`src/rtl/core101_fetch_pkg.sv`:
```
// core101_fetch_pkg: shared state encoding and address constants for the Core101 fetch stage
package core101_fetch_pkg;
    typedef enum logic [1:0] {
        FETCH   = 2'd0,
        DELIVER = 2'd1,
        FLUSH   = 2'd2
    } fetch_state_e;
    localparam int PC_INCREMENT = 4;
    localparam int ALIGN_MASK   = 3;
endpackage

```
`src/rtl/fetch_pc_gen.sv`:
```
// fetch_pc_gen: next-pc select (reset / redirect / advance / hold) with word alignment
module fetch_pc_gen
    import core101_fetch_pkg::*;
#(
    parameter int                    DATA_WIDTH = 32,
    parameter logic [DATA_WIDTH-1:0] RESET_PC   = '0
) (
    input  logic                  reset_in,
    input  logic                  branch_valid_in,
    input  logic [DATA_WIDTH-1:0] branch_target_in,
    input  logic                  advance_in,
    input  logic [DATA_WIDTH-1:0] pc_in,
    output logic [DATA_WIDTH-1:0] next_pc
);
    localparam logic [DATA_WIDTH-1:0] MASK = ~DATA_WIDTH'(ALIGN_MASK);
    localparam logic [DATA_WIDTH-1:0] INC  = DATA_WIDTH'(PC_INCREMENT);
    always_comb begin
        next_pc = reset_in        ? (RESET_PC & MASK) :
                  branch_valid_in ? (branch_target_in & MASK) :
                  advance_in      ? pc_in + INC : pc_in;
    end
endmodule

```
`src/rtl/fetch_unit.sv`:
```
// fetch_unit: Core101 instruction fetch; owns the pc, runs the memory request handshake
// and strobes fetched instructions into the negedge IF/ID register.
module fetch_unit
    import core101_fetch_pkg::*;
#(
    parameter int                    DATA_WIDTH = 32,
    parameter logic [DATA_WIDTH-1:0] RESET_PC   = '0
) (
    input  logic                  clock_in,
    input  logic                  reset_in,
    input  logic                  stall_in,
    input  logic                  branch_valid_in,
    input  logic [DATA_WIDTH-1:0] branch_target_in,
    output logic                  mem_req_out,
    output logic [DATA_WIDTH-1:0] mem_addr_out,
    input  logic                  mem_ack_in,
    input  logic [DATA_WIDTH-1:0] mem_data_in,
    output logic [DATA_WIDTH-1:0] inst_out,
    output logic [DATA_WIDTH-1:0] pc_out,
    output logic                  inst_set_out
);
    fetch_state_e          state, next_state;
    logic [DATA_WIDTH-1:0] pc, next_pc, req_addr;
    logic                  advance, capture;
    fetch_pc_gen #(.DATA_WIDTH(DATA_WIDTH), .RESET_PC(RESET_PC)) u_pc_gen (
        .reset_in        (reset_in),
        .branch_valid_in (branch_valid_in),
        .branch_target_in(branch_target_in),
        .advance_in      (advance),
        .pc_in           (pc),
        .next_pc         (next_pc)
    );
    // While in FETCH the request address is the live pc; FLUSH keeps the one latched on the way out
    always_comb begin
        advance      = state == DELIVER && !stall_in && !branch_valid_in;
        capture      = state == FETCH && mem_ack_in && !branch_valid_in;
        inst_set_out = !reset_in && advance;
        mem_req_out  = !reset_in && state != DELIVER;
        mem_addr_out = reset_in ? '0 : state == FETCH ? pc : req_addr;
        next_state   = state == FETCH   ? (branch_valid_in ? (mem_ack_in ? FETCH : FLUSH) :
                                                             (mem_ack_in ? DELIVER : FETCH)) :
                       state == DELIVER ? ((branch_valid_in || !stall_in) ? FETCH : DELIVER) :
                                          (mem_ack_in ? FETCH : FLUSH);
    end
    always_ff @(posedge clock_in) begin
        pc <= next_pc;
        if (reset_in) begin
            state    <= FETCH;
            req_addr <= '0;
            inst_out <= '0;
            pc_out   <= '0;
        end else begin
            state <= next_state;
            if (state == FETCH) req_addr <= pc;
            if (capture) begin
                inst_out <= mem_data_in;
                pc_out   <= pc;
            end
        end
    end
endmodule

```
`config.mk`:
```
export PLATFORM = asap7
export DESIGN_NAME = fetch_unit
export DESIGN_NICKNAME = d
export VERILOG_FILES = /design/src/rtl/core101_fetch_pkg.sv /design/src/rtl/fetch_pc_gen.sv /design/src/rtl/fetch_unit.sv
export SDC_FILE = /design/constraint.sdc
export NUM_CORES = 1
export LEC_CHECK = 0
export BUFFER_PORTS_ARGS = -buffer_cell BUFx2_ASAP7_75t_R
export CAP_MARGIN = 0
export CORE_AREA = 1 1 17 10.9
export CORNER = TC
export CTS_BUF_LIST = BUFx4_ASAP7_75t_R
export DETAILED_ROUTE_END_ITERATION = 10
export DIE_AREA = 0 0 18 11.9
export PLACE_DENSITY = 0.84
export SKIP_CTS_REPAIR_TIMING = 1
export SLEW_MARGIN = 20
export SYNTH_ARGS = -nofsm -noshare
export SYNTH_HDL_FRONTEND = slang
export SYNTH_SLANG_ARGS = --single-unit
```
`constraint.sdc`:
```
# times in ps, capacitances in fF
create_clock -name clock_in -period 445 [get_ports clock_in]
set_input_delay 133.5 -clock clock_in [delete_from_list [all_inputs] [get_ports clock_in]]
set_output_delay 133.5 -clock clock_in [all_outputs]
set_load 5 [all_outputs]
```
======== Word-level counts from Yosys, hierarchy flattened ========
Cells that the tools add are included.
word-level totals
  bits in registers ....................... 130
  latch bits .............................. 0
  memory bits (writable) .................. 0
  bits in read-only memories .............. 0
  input bits .............................. 69
  output and inout port bits .............. 98
  logic and storage cells ................. 32
  memories kept ........................... 0
cells by class
  add/sub/neg operators ................... 1
  multipliers ............................. 0
  divide/modulo/power cells ............... 0
  $lt $le $gt $ge ......................... 0
  eq/ne operators ......................... 2
  shift-type cells ........................ 0
  muxes and demuxes ....................... 10
  bitwise gates (word level) .............. 0
  reductions and logical operators ........ 13
operator list
  kind                   count
  $mux 32                4
  $add 32x3->32 const B  1
  $mux 2                 4
  $logic_and 1x1->1      6
  $logic_not 1->1        3
  $eq 2x1->1 const B     1
  $logic_not 2->1        1
  $mux 1                 2
  $ne 2x1->1 const B     1
  $reduce_bool 2->1      1
  $reduce_or 2->1        1
  $logic_or 1x1->1       1

======== Longest topological paths before layout ========
Gate-level depths: netlist of the first run.
  depth in word-level cells ............... 5
  depth in mapped cells ................... 6
  gate-level depth less buffers ........... 5

======== Hierarchy ========
Synthesis of the first run repeated with hierarchy kept, for this count alone.
second synthesis, totals
  cell total of the unflattened synthesis .. 653
  area, all modules ....................... 87.524 um^2
by module, submodules not included
  module        times used  cells an instance  area an instance (um^2)  sequential area each (um^2)
  fetch_unit    1           478                67.710                   37.908
  fetch_pc_gen  1           175                19.814                   0.000

======== Worst setup path before layout of the first run ========
No wires, ideal clock.
  path type ............................... in2out
  start point ............................. input port reset_in
  end point ............................... output port mem_addr_out[27]
  arrival time ............................ 296.6 ps
  data required time ...................... 311.5 ps
  path slack .............................. 14.9 ps
  stages .................................. 5
  buffers on the path ..................... 3
  path through ............................ BUFx2 > INVx1 > BUFx2 > BUFx2 > OA211x2
on the way
  word-level cells in the longest chain between the ends .. 1
ends and longest elaborated chain
  item             RTL line          source
  start, declared  fetch_unit.sv:10  input logic reset_in,
  $mux 32          fetch_unit.sv:39  mem_addr_out = reset_in ? '0 : state == FETCH ? pc : req_addr;
  end, declared    fetch_unit.sv:15  output logic [DATA_WIDTH-1:0] mem_addr_out,
No other way between the ends.

======== Worst setup path after layout of the first run ========
  start point ............................. register state[1]
  end point ............................... output port mem_addr_out[31]
on the way
  word-level cells in the longest chain between the ends .. 3
ends and longest elaborated chain
  item                    RTL line          source
  start, declared         fetch_unit.sv:22  fetch_state_e state, next_state;
  start signal, assigned  fetch_unit.sv:53  state <= next_state;
  $logic_not 2->1         fetch_unit.sv:39
  $mux 32                 -
  $mux 32                 fetch_unit.sv:39
No other way between the ends.

==> impl_metrics.yaml, run 1 <==
route:
  drt_iter0_markers: 195
  vias_per_cell: 7.40
  wl_um: 1870
  vias: 6520
  route.detailed.wl_per_inst_um: 2.12
  drtPass1Iterations: 4
  ant_nets: 0
  post-route-drc-count: 0
global_routing:
  grt_pass1_wl_um: 2930
  grt_max_degree: 59
  grt_usage: 0.107
  overflow: 0
  first_global_vias: 6061
synthesis:
  synth.avg_cell_area_um2: 0.129
  yosys_register_bits: 126
  synthCells: 645
  synth.cell_area_um2: 83.2
  synth.distinct_cells: 31
  synth_seq_area_share: 0.442
  synthTopCellsByArea: "DFFHQNx1 44%, OA211x2 15%, NAND2x1 7.6%, INVx1 5.5%, OR2x2 4.4%"
  yosys.area.top_type_share: 0.442
  synth_warnings: 1
  synth_top_area_cell: "DFFHQNx1"
setup_path:
  r2r_slack_ps: 102
  cp-start-kind: "flip-flop"
  arrival_ps: 298
  critPathRequiredTime_ps: 312
  path_class: "reg -> out"
  r2r-end: "pc[27]"
  critPathLaunch: "state[1]"
  r2r_cells: 5
  crit_fanout: 33
  reg2reg_from: "pc[5]"
  cp-end-kind: "output pin"
timing:
  layout_setup_ws_ps: 13.6
  finalCriticalPeriod_ps: 431
  maxSlewViolCount: 0
  finalHoldViolCount: 0
  max_freq_mhz: 2320
  fin_crit_sh: 0.970
  fin_skew_ps: 5.28
  setup_viol: 0
  rsz0062_at_grt: "false"
  worst_pin_slew_ps: 142
  relSlewSlack: 0.556
flow_run:
  max-cap-violations: 0
power_and_ir_drop:
  p_per_area_nw_per_um2: 7570
  clkPwrFrac: 0.288
  ir_drop_v: 0.00337
  p_comb_frac: 0.204
  cellLeakagePower_nw: 87.3
  intPower_mw: 0.515
  power.total_mw: 0.745
  p_seq_frac: 0.508
  swShare: 0.309
  switching_power_mw: 0.230
final_layout:
  seq_area_um2: 36.7
  fill_cells: 827
  layout_common_cells: "162 x BUFx2, 126 x DFFHQNx1, 106 x OA211x2, 104 x INVx1, 72 x NAND2x1"
  area_growth_pct: 18.2
  final_common_cell: "BUFx2"
  multiInputGateArea_um2: 38.3
  drive_gt1_frac: 0.489
  num_antenna_cells: 0
  layout.nets: 865
cts:
  cts_tree: "done"
  clk-insertion-delay-late_ps: 75
  cts_inserted_buffers: 17
  cts.path.max_buffers: 2
  clock_sinks: 126
  ctsRootBufferMaster: "BUFx4"
  clkTransAtPathRegs_ps: 22
  htree_levels: 4
min_path:
  hold_depth: 2
  hp-start: "req_addr[0]"
  hold_path_class: "reg -> reg"
  hold_end: "req_addr[0]"
floorplan:
  start_util: 0.537
  die-area_um2: 214
  ioPinCount: 167
  die_height_um: 11.9
  row_count: 36
  fp.dieW_um: 18
  core-area_um2: 155
placed_design:
  io_buffers: 162
  gp_congestion: 0.539
  dp_slack_ps: 32.5
  dpl.hpwl_um: 1350
run_status:
  status: "finished clean"
## state kept, by name, indices dropped and copies added, names as in the netlist
register	count
inst_out	32
req_addr	32
pc_out	30
pc	30
state	2
## power groups by stage
| stage | sequential, mW | combinational, mW | clock, mW |
|---|---|---|---|
| floorplan | 0.390 | 0.113 | 0 |
| global placement | 0.391 | 0.149 | 0 |
| detailed placement | 0.392 | 0.151 | 0 |
| CTS | 0.378 | 0.152 | 0.216 |
| global route | 0.380 | 0.159 | 0.229 |
| finish | 0.378 | 0.152 | 0.214 |
## area by class of cell
type                       count  share of cell area
sequential                   126               0.374
multi-input combinational    367               0.390
tie                            2            0.000890
tap                           72              0.0214
timing repair buffer         177               0.138
clock buffer                  19              0.0197
inverter                     105              0.0469
clock inverter                13             0.00949
## critical path: stages (launching register included)
cell,delay [ps]
DFFHQNx1,63
NAND2x1,27
BUFx8,40
NAND2x1,13
OA211x2,38
BUFx2,29
## synth_stat cells
library cell and n:
AOI221x1 1, OR3x1 13, NOR2x1 13, OR5x2 1, AOI22x1 1, DFFHQNx1 126
AO32x1 3, OA31x2 3, BUFx2 43, XNOR2x2 5, OR4x1 27, INVx1 105
NAND2x1 72, BUFx6f 1, OA21x2 18, AOI211x1 3, TIELOx1 1, OA211x2 106
OAI21x1 8, AND2x2 10, AO221x1 2, BUFx3 2, AND3x1 4, OR5x1 7
AND4x1 2, NOR3x1 2, AOI21x1 7, OR2x2 42, OA22x2 1, AO22x1 4
AO21x1 12
## layer usage
metal,global-route usage,vias to the layer above,wire length (µm)
M1,-,2494,-
M2,0.259,3420,731
M3,0.184,509,794
M4,0.0468,97,257
M5,0.0384,0,86
M6,0,0,0
M7,0,-,0
## per-stage QoR
stage,hold slack [ps],cells,cell area (µm²),setup TNS (ps),utilization
after floorplan,66.3,646,83.2,0,-
after global placement,58.7,847,95.1,0,0.614
after detailed placement,59.0,847,95.1,0,0.614
after CTS,59.6,879,98.0,-55.0,0.633
after global routing,60.9,881,98.3,0,0.635
final,59.2,881,98.3,0,0.635
## worst max path at each step
stage                     slack (ps)                to  depth (start not counted)
final                             14  mem_addr_out[31]                          5
after CTS                         -6   mem_addr_out[7]                          5
after detailed placement          33  mem_addr_out[19]                          5
after floorplan                   15  mem_addr_out[27]                          5
after global routing               2   mem_addr_out[5]                          5
after global placement            34  mem_addr_out[25]                          5
## cell families after synthesis
| logic type | count (synthesis) | share of synthesized area |
|---|---|---|
| AND/OR/NAND/NOR | 193 | 0.213 |
| AO/OA/AOI/OAI | 169 | 0.239 |
| buffers and inverters | 151 | 0.0968 |
| flip-flops | 126 | 0.442 |
| XOR/XNOR | 5 | 0.00964 |
| other | 1 | 0.000526 |
Power figures use the tool's default switching activity.
==> inputs of run 2 (changes only) <==
--- a/config.mk
+++ b/config.mk
@@ -13,6 +13,7 @@
 export DETAILED_ROUTE_END_ITERATION = 10
 export DIE_AREA = 0 0 18 11.9
 export PLACE_DENSITY = 0.84
+export RECOVER_POWER = 25
 export SKIP_CTS_REPAIR_TIMING = 1
 export SLEW_MARGIN = 20
 export SYNTH_ARGS = -nofsm -noshare
==> impl_metrics.yaml, run 2 (synthesized netlist as in run 1, its figures left out) <==
run_status:
  status: "finished clean"
timing:
  rsz0062_at_grt: "false"
  finalHoldViolCount: 0
  relSlewSlack: 0.261
  maxSlewViolCount: 0
  worst_pin_slew_ps: 237
  max_freq_mhz: 2320
  finalCriticalPeriod_ps: 432
  holdWs_ps: 59.2
  fin_crit_sh: 0.970
  setup_viol: 0
  layout_setup_ws_ps: 13.2
  fin_skew_ps: 5.25
power_and_ir_drop:
  p_per_area_nw_per_um2: 7590
  power.total_mw: 0.745
  cellLeakagePower_nw: 86.7
  ir_drop_v: 0.00338
global_routing:
  overflow: 0
  first_global_vias: 6061
  grt_usage: 0.107
  grt_pass1_wl_um: 2930
  grt_max_degree: 59
route:
  post-route-drc-count: 0
  drt_iter0_markers: 186
  vias: 6577
  route.m3.wl_um: 804
  drtPass1Iterations: 4
  topRoutingLayerUsed: "M5"
  wl_um: 1880
  dr_wl_m4_um: 253
  ant_nets: 0
  route.detailed.wl_per_inst_um: 2.13
  vias_per_cell: 7.47
  wl_m2_um: 733
flow_run:
  max-cap-violations: 0
placed_design:
  dpl.hpwl_um: 1350
  gp_congestion: 0.539
  dp_cells: 847
  postPlaceCellArea_um2: 95.1
  dp_slack_ps: 32.5
  io_buffers: 162
setup_path:
  cp_slowest_stage_delay_ps: 63
  worstPathCellList: "NAND2x1, BUFx8, NAND2x1, OA211x2, BUFx2"
  arrival_ps: 298
  crit_top_cell: "NAND2x1"
  cp_top_family: "buffers and inverters"
  crit_fanout: 33
  path_buf_inv: 2
  path_class: "reg -> out"
  cp-start-kind: "flip-flop"
  cp-end-kind: "output pin"
  crit_slowest_cell: "DFFHQNx1"
  critPathRequiredTime_ps: 312
cts:
  cts_tree: "done"
  ctsRootBufferMaster: "BUFx4"
  clk-insertion-delay-late_ps: 75
  clock_sinks: 126
  cts.path.max_buffers: 2
  cts_inserted_buffers: 17
  htree_levels: 4
  clkTransAtPathRegs_ps: 22
final_layout:
  layout_common_cells: "169 x BUFx2, 126 x DFFHQNx1, 106 x OA211x2, 104 x INVx1, 72 x NAND2x1"
  top_regs: "inst_out (32), req_addr (32)"
  drive_gt1_frac: 0.488
  fin_cells: 881
  fin_area_um2: 98.1
  fill_cells: 833
  num_antenna_cells: 0
  area_growth_pct: 17.9
  final_common_cell: "BUFx2"
  layout.nets: 865
floorplan:
  fp.dieW_um: 18
  core-area_um2: 155
  row_count: 36
  start_util: 0.537
  ioPinCount: 167
  die_height_um: 11.9
  die-area_um2: 214
min_path:
  hold_path_class: "reg -> reg"
-- run 2: cell types whose count changed in the layout (fill, tap and decap cells not counted) --
cell,delta
BUFx2,+7
BUFx3,-5
BUFx6f,-2
OR5x1,+1
OR5x2,-1
-- run 2: final timing paths --
check,depth (start not counted),slack [ps],end,from
max,5,13,mem_addr_out[31],state[1]
min,2,59,req_addr[0],req_addr[0]
max reg2reg,6,76,inst_out[27],state[1]
min reg2reg,2,59,req_addr[0],req_addr[0]
-- run 2: power by group --
part	switching (mW)	internal (mW)	total (mW)
clock network	0.128	0.0864	0.215
registers	0.0155	0.363	0.378
logic	0.0865	0.0654	0.152
total	0.230	0.515	0.745
-- run 2: per-stage QoR --
| stage | util | TNS (ps) |
|---|---|---|
| 6_report | 0.633 | 0 |
| 2_1_floorplan | - | 0 |
| 5_1_grt | 0.633 | 0 |
| 3_5_place_dp | 0.614 | 0 |
| 3_3_place_gp | 0.614 | 0 |
| 4_1_cts | 0.633 | -55.0 |
-- run 2: worst min-delay path: cells and delay by family, from the launching register on --
family / cells / cell delay, ps
buf+inv: 1 / 9
flops: 1 / 50
simple gates: 1 / 16
-- run 2: final cells by class --
class	instances	area, µm²	area share
clock buffers	19	1.94	0.0198
clock inverters	13	0.933	0.00951
inverters	105	4.61	0.0470
multi-input cells	367	38.3	0.391
flip-flops and latches	126	36.7	0.375
well taps	72	2.10	0.0214
tie cells	2	0.0875	0.000892
repair buffers	177	13.3	0.136
-- run 2: layer usage --
layer,global-route usage,vias up
M1,-,2494
M2,0.259,3465
M3,0.184,519
M4,0.0468,99
M5,0.0384,0
M6,0,0
M7,0,-
==> inputs of run 3 (changes only) <==
--- a/config.mk
+++ b/config.mk
@@ -6,14 +6,13 @@
 export NUM_CORES = 1
 export LEC_CHECK = 0
 export BUFFER_PORTS_ARGS = -buffer_cell BUFx2_ASAP7_75t_R
-export CAP_MARGIN = 0
 export CORE_AREA = 1 1 17 10.9
 export CORNER = TC
 export CTS_BUF_LIST = BUFx4_ASAP7_75t_R
 export DETAILED_ROUTE_END_ITERATION = 10
 export DIE_AREA = 0 0 18 11.9
 export PLACE_DENSITY = 0.84
-export RECOVER_POWER = 25
+export RECOVER_POWER = 100
 export SKIP_CTS_REPAIR_TIMING = 1
 export SLEW_MARGIN = 20
 export SYNTH_ARGS = -nofsm -noshare
==> impl_metrics.yaml, run 3 (synthesized netlist as in run 1, its figures left out) <==
route:
  vias: 6577
  drtPass1Iterations: 4
  ant_nets: 0
  drt_iter0_markers: 186
  vias_per_cell: 7.47
  wl_um: 1880
  route.detailed.wl_per_inst_um: 2.13
  post-route-drc-count: 0
final_layout:
  top_regs: "inst_out (32), req_addr (32)"
  num_antenna_cells: 0
  fill_cells: 834
  layout_common_cells: "170 x BUFx2, 126 x DFFHQNx1, 106 x OA211x2, 104 x INVx1, 72 x NAND2x1"
  final_common_cell: "BUFx2"
  area_growth_pct: 17.9
  layout.nets: 865
  drive_gt1_frac: 0.488
placed_design:
  gp_congestion: 0.539
  io_buffers: 162
  dpl.hpwl_um: 1350
setup_path:
  cp.depth: 5
  cp-end-kind: "output pin"
  worstPathCellList: "NAND2x1, BUFx8, NAND2x1, OA211x2, BUFx2"
  critPathRequiredTime_ps: 312
  r2r_slack_ps: 76
  cp-start-kind: "flip-flop"
  r2r_cells: 6
  path_buf_inv: 2
  arrival_ps: 298
  crit_fanout: 33
  cp_top_family: "buffers and inverters"
  cp_slowest_stage_delay_ps: 63
  crit_top_cell: "NAND2x1"
  path_class: "reg -> out"
  critPathLaunch: "state[1]"
  reg2reg_from: "state[1]"
  crit_slowest_cell: "DFFHQNx1"
min_path:
  hp-start: "req_addr[0]"
  hold_path_class: "reg -> reg"
  hold_depth: 2
timing:
  finalHoldViolCount: 0
  worst_pin_slew_ps: 237
  maxSlewViolCount: 0
  relSlewSlack: 0.261
  finalCriticalPeriod_ps: 432
  tns_ps: 0
  rsz0062_at_grt: "false"
  fin_crit_sh: 0.970
  fin_skew_ps: 5.25
  holdWs_ps: 59.2
  setup_viol: 0
  max_freq_mhz: 2320
global_routing:
  grt_use_m3: 0.184
  grt_max_degree: 59
  overflow: 0
  grt_pass1_wl_um: 2930
  grt.busiest_layer: "M2"
  first_global_vias: 6061
  grt_usage: 0.107
  use_m4: 0.0468
  use_m2: 0.259
run_status:
  status: "finished clean"
cts:
  cts.path.max_buffers: 2
  cts_inserted_buffers: 17
  htree_levels: 4
  clk-insertion-delay-late_ps: 75
  clkTransAtPathRegs_ps: 22
  clock_sinks: 126
  ctsRootBufferMaster: "BUFx4"
  cts_tree: "done"
floorplan:
  fp.dieW_um: 18
  ioPinCount: 167
  start_util: 0.537
  die-area_um2: 214
  die_height_um: 11.9
  core-area_um2: 155
  row_count: 36
power_and_ir_drop:
  ir_drop_v: 0.00338
  cellLeakagePower_nw: 86.6
  p_per_area_nw_per_um2: 7600
flow_run:
  max-cap-violations: 0
==> run 3: changes by cell type in the layout (fill, tap and decap cells not counted) <==
cell	before	now
BUFx2	169	170
BUFx3	3	2
==> run 3: metrics by stage <==
stage                     total power [mW]  worst slack (ps)  area [µm²]  utilization  instances
after detailed placement             0.543              32.5        95.1        0.614        847
after floorplan                      0.503              14.9        83.2            -        646
after global placement               0.541              33.9        95.1        0.614        847
after CTS                            0.746             -6.07        98.0        0.633        879
after global routing                 0.767              2.40        98.1        0.633        881
final                                0.745              13.2        98.1        0.633        881
==> run 3: area by class of cell <==
cell class	instances	area (µm²)	share of cell area
multi-input cells	367	38.3	0.391
flip-flops and latches	126	36.7	0.375
repair buffers	177	13.3	0.136
inverters	105	4.61	0.0470
well taps	72	2.10	0.0214
clock buffers	19	1.94	0.0198
clock inverters	13	0.933	0.00952
tie cells	2	0.0875	0.000892
==> run 3: layer usage <==
| metal | wire (µm) | up-vias |
|---|---|---|
| M2 | 733 | 3465 |
| M1 | - | 2494 |
| M7 | 0 | - |
| M3 | 804 | 519 |
| M6 | 0 | 0 |
| M4 | 253 | 99 |
| M5 | 85 | 0 |
==> run 3: path summary, 6_finish.rpt <==
kind                      end
max reg2reg      inst_out[27]
min               req_addr[0]
max          mem_addr_out[31]
min reg2reg       req_addr[0]
==> run 3: tightest hold or removal path, stage by stage (launching register included) <==
cell	delay [ps]
DFFHQNx1	50
OR3x1	16
INVx1	9
==> run 3: power by group <==
group,internal [mW],switching (mW)
clock,0.0864,0.128
combinational,0.0654,0.0865
sequential,0.363,0.0155
total,0.515,0.230
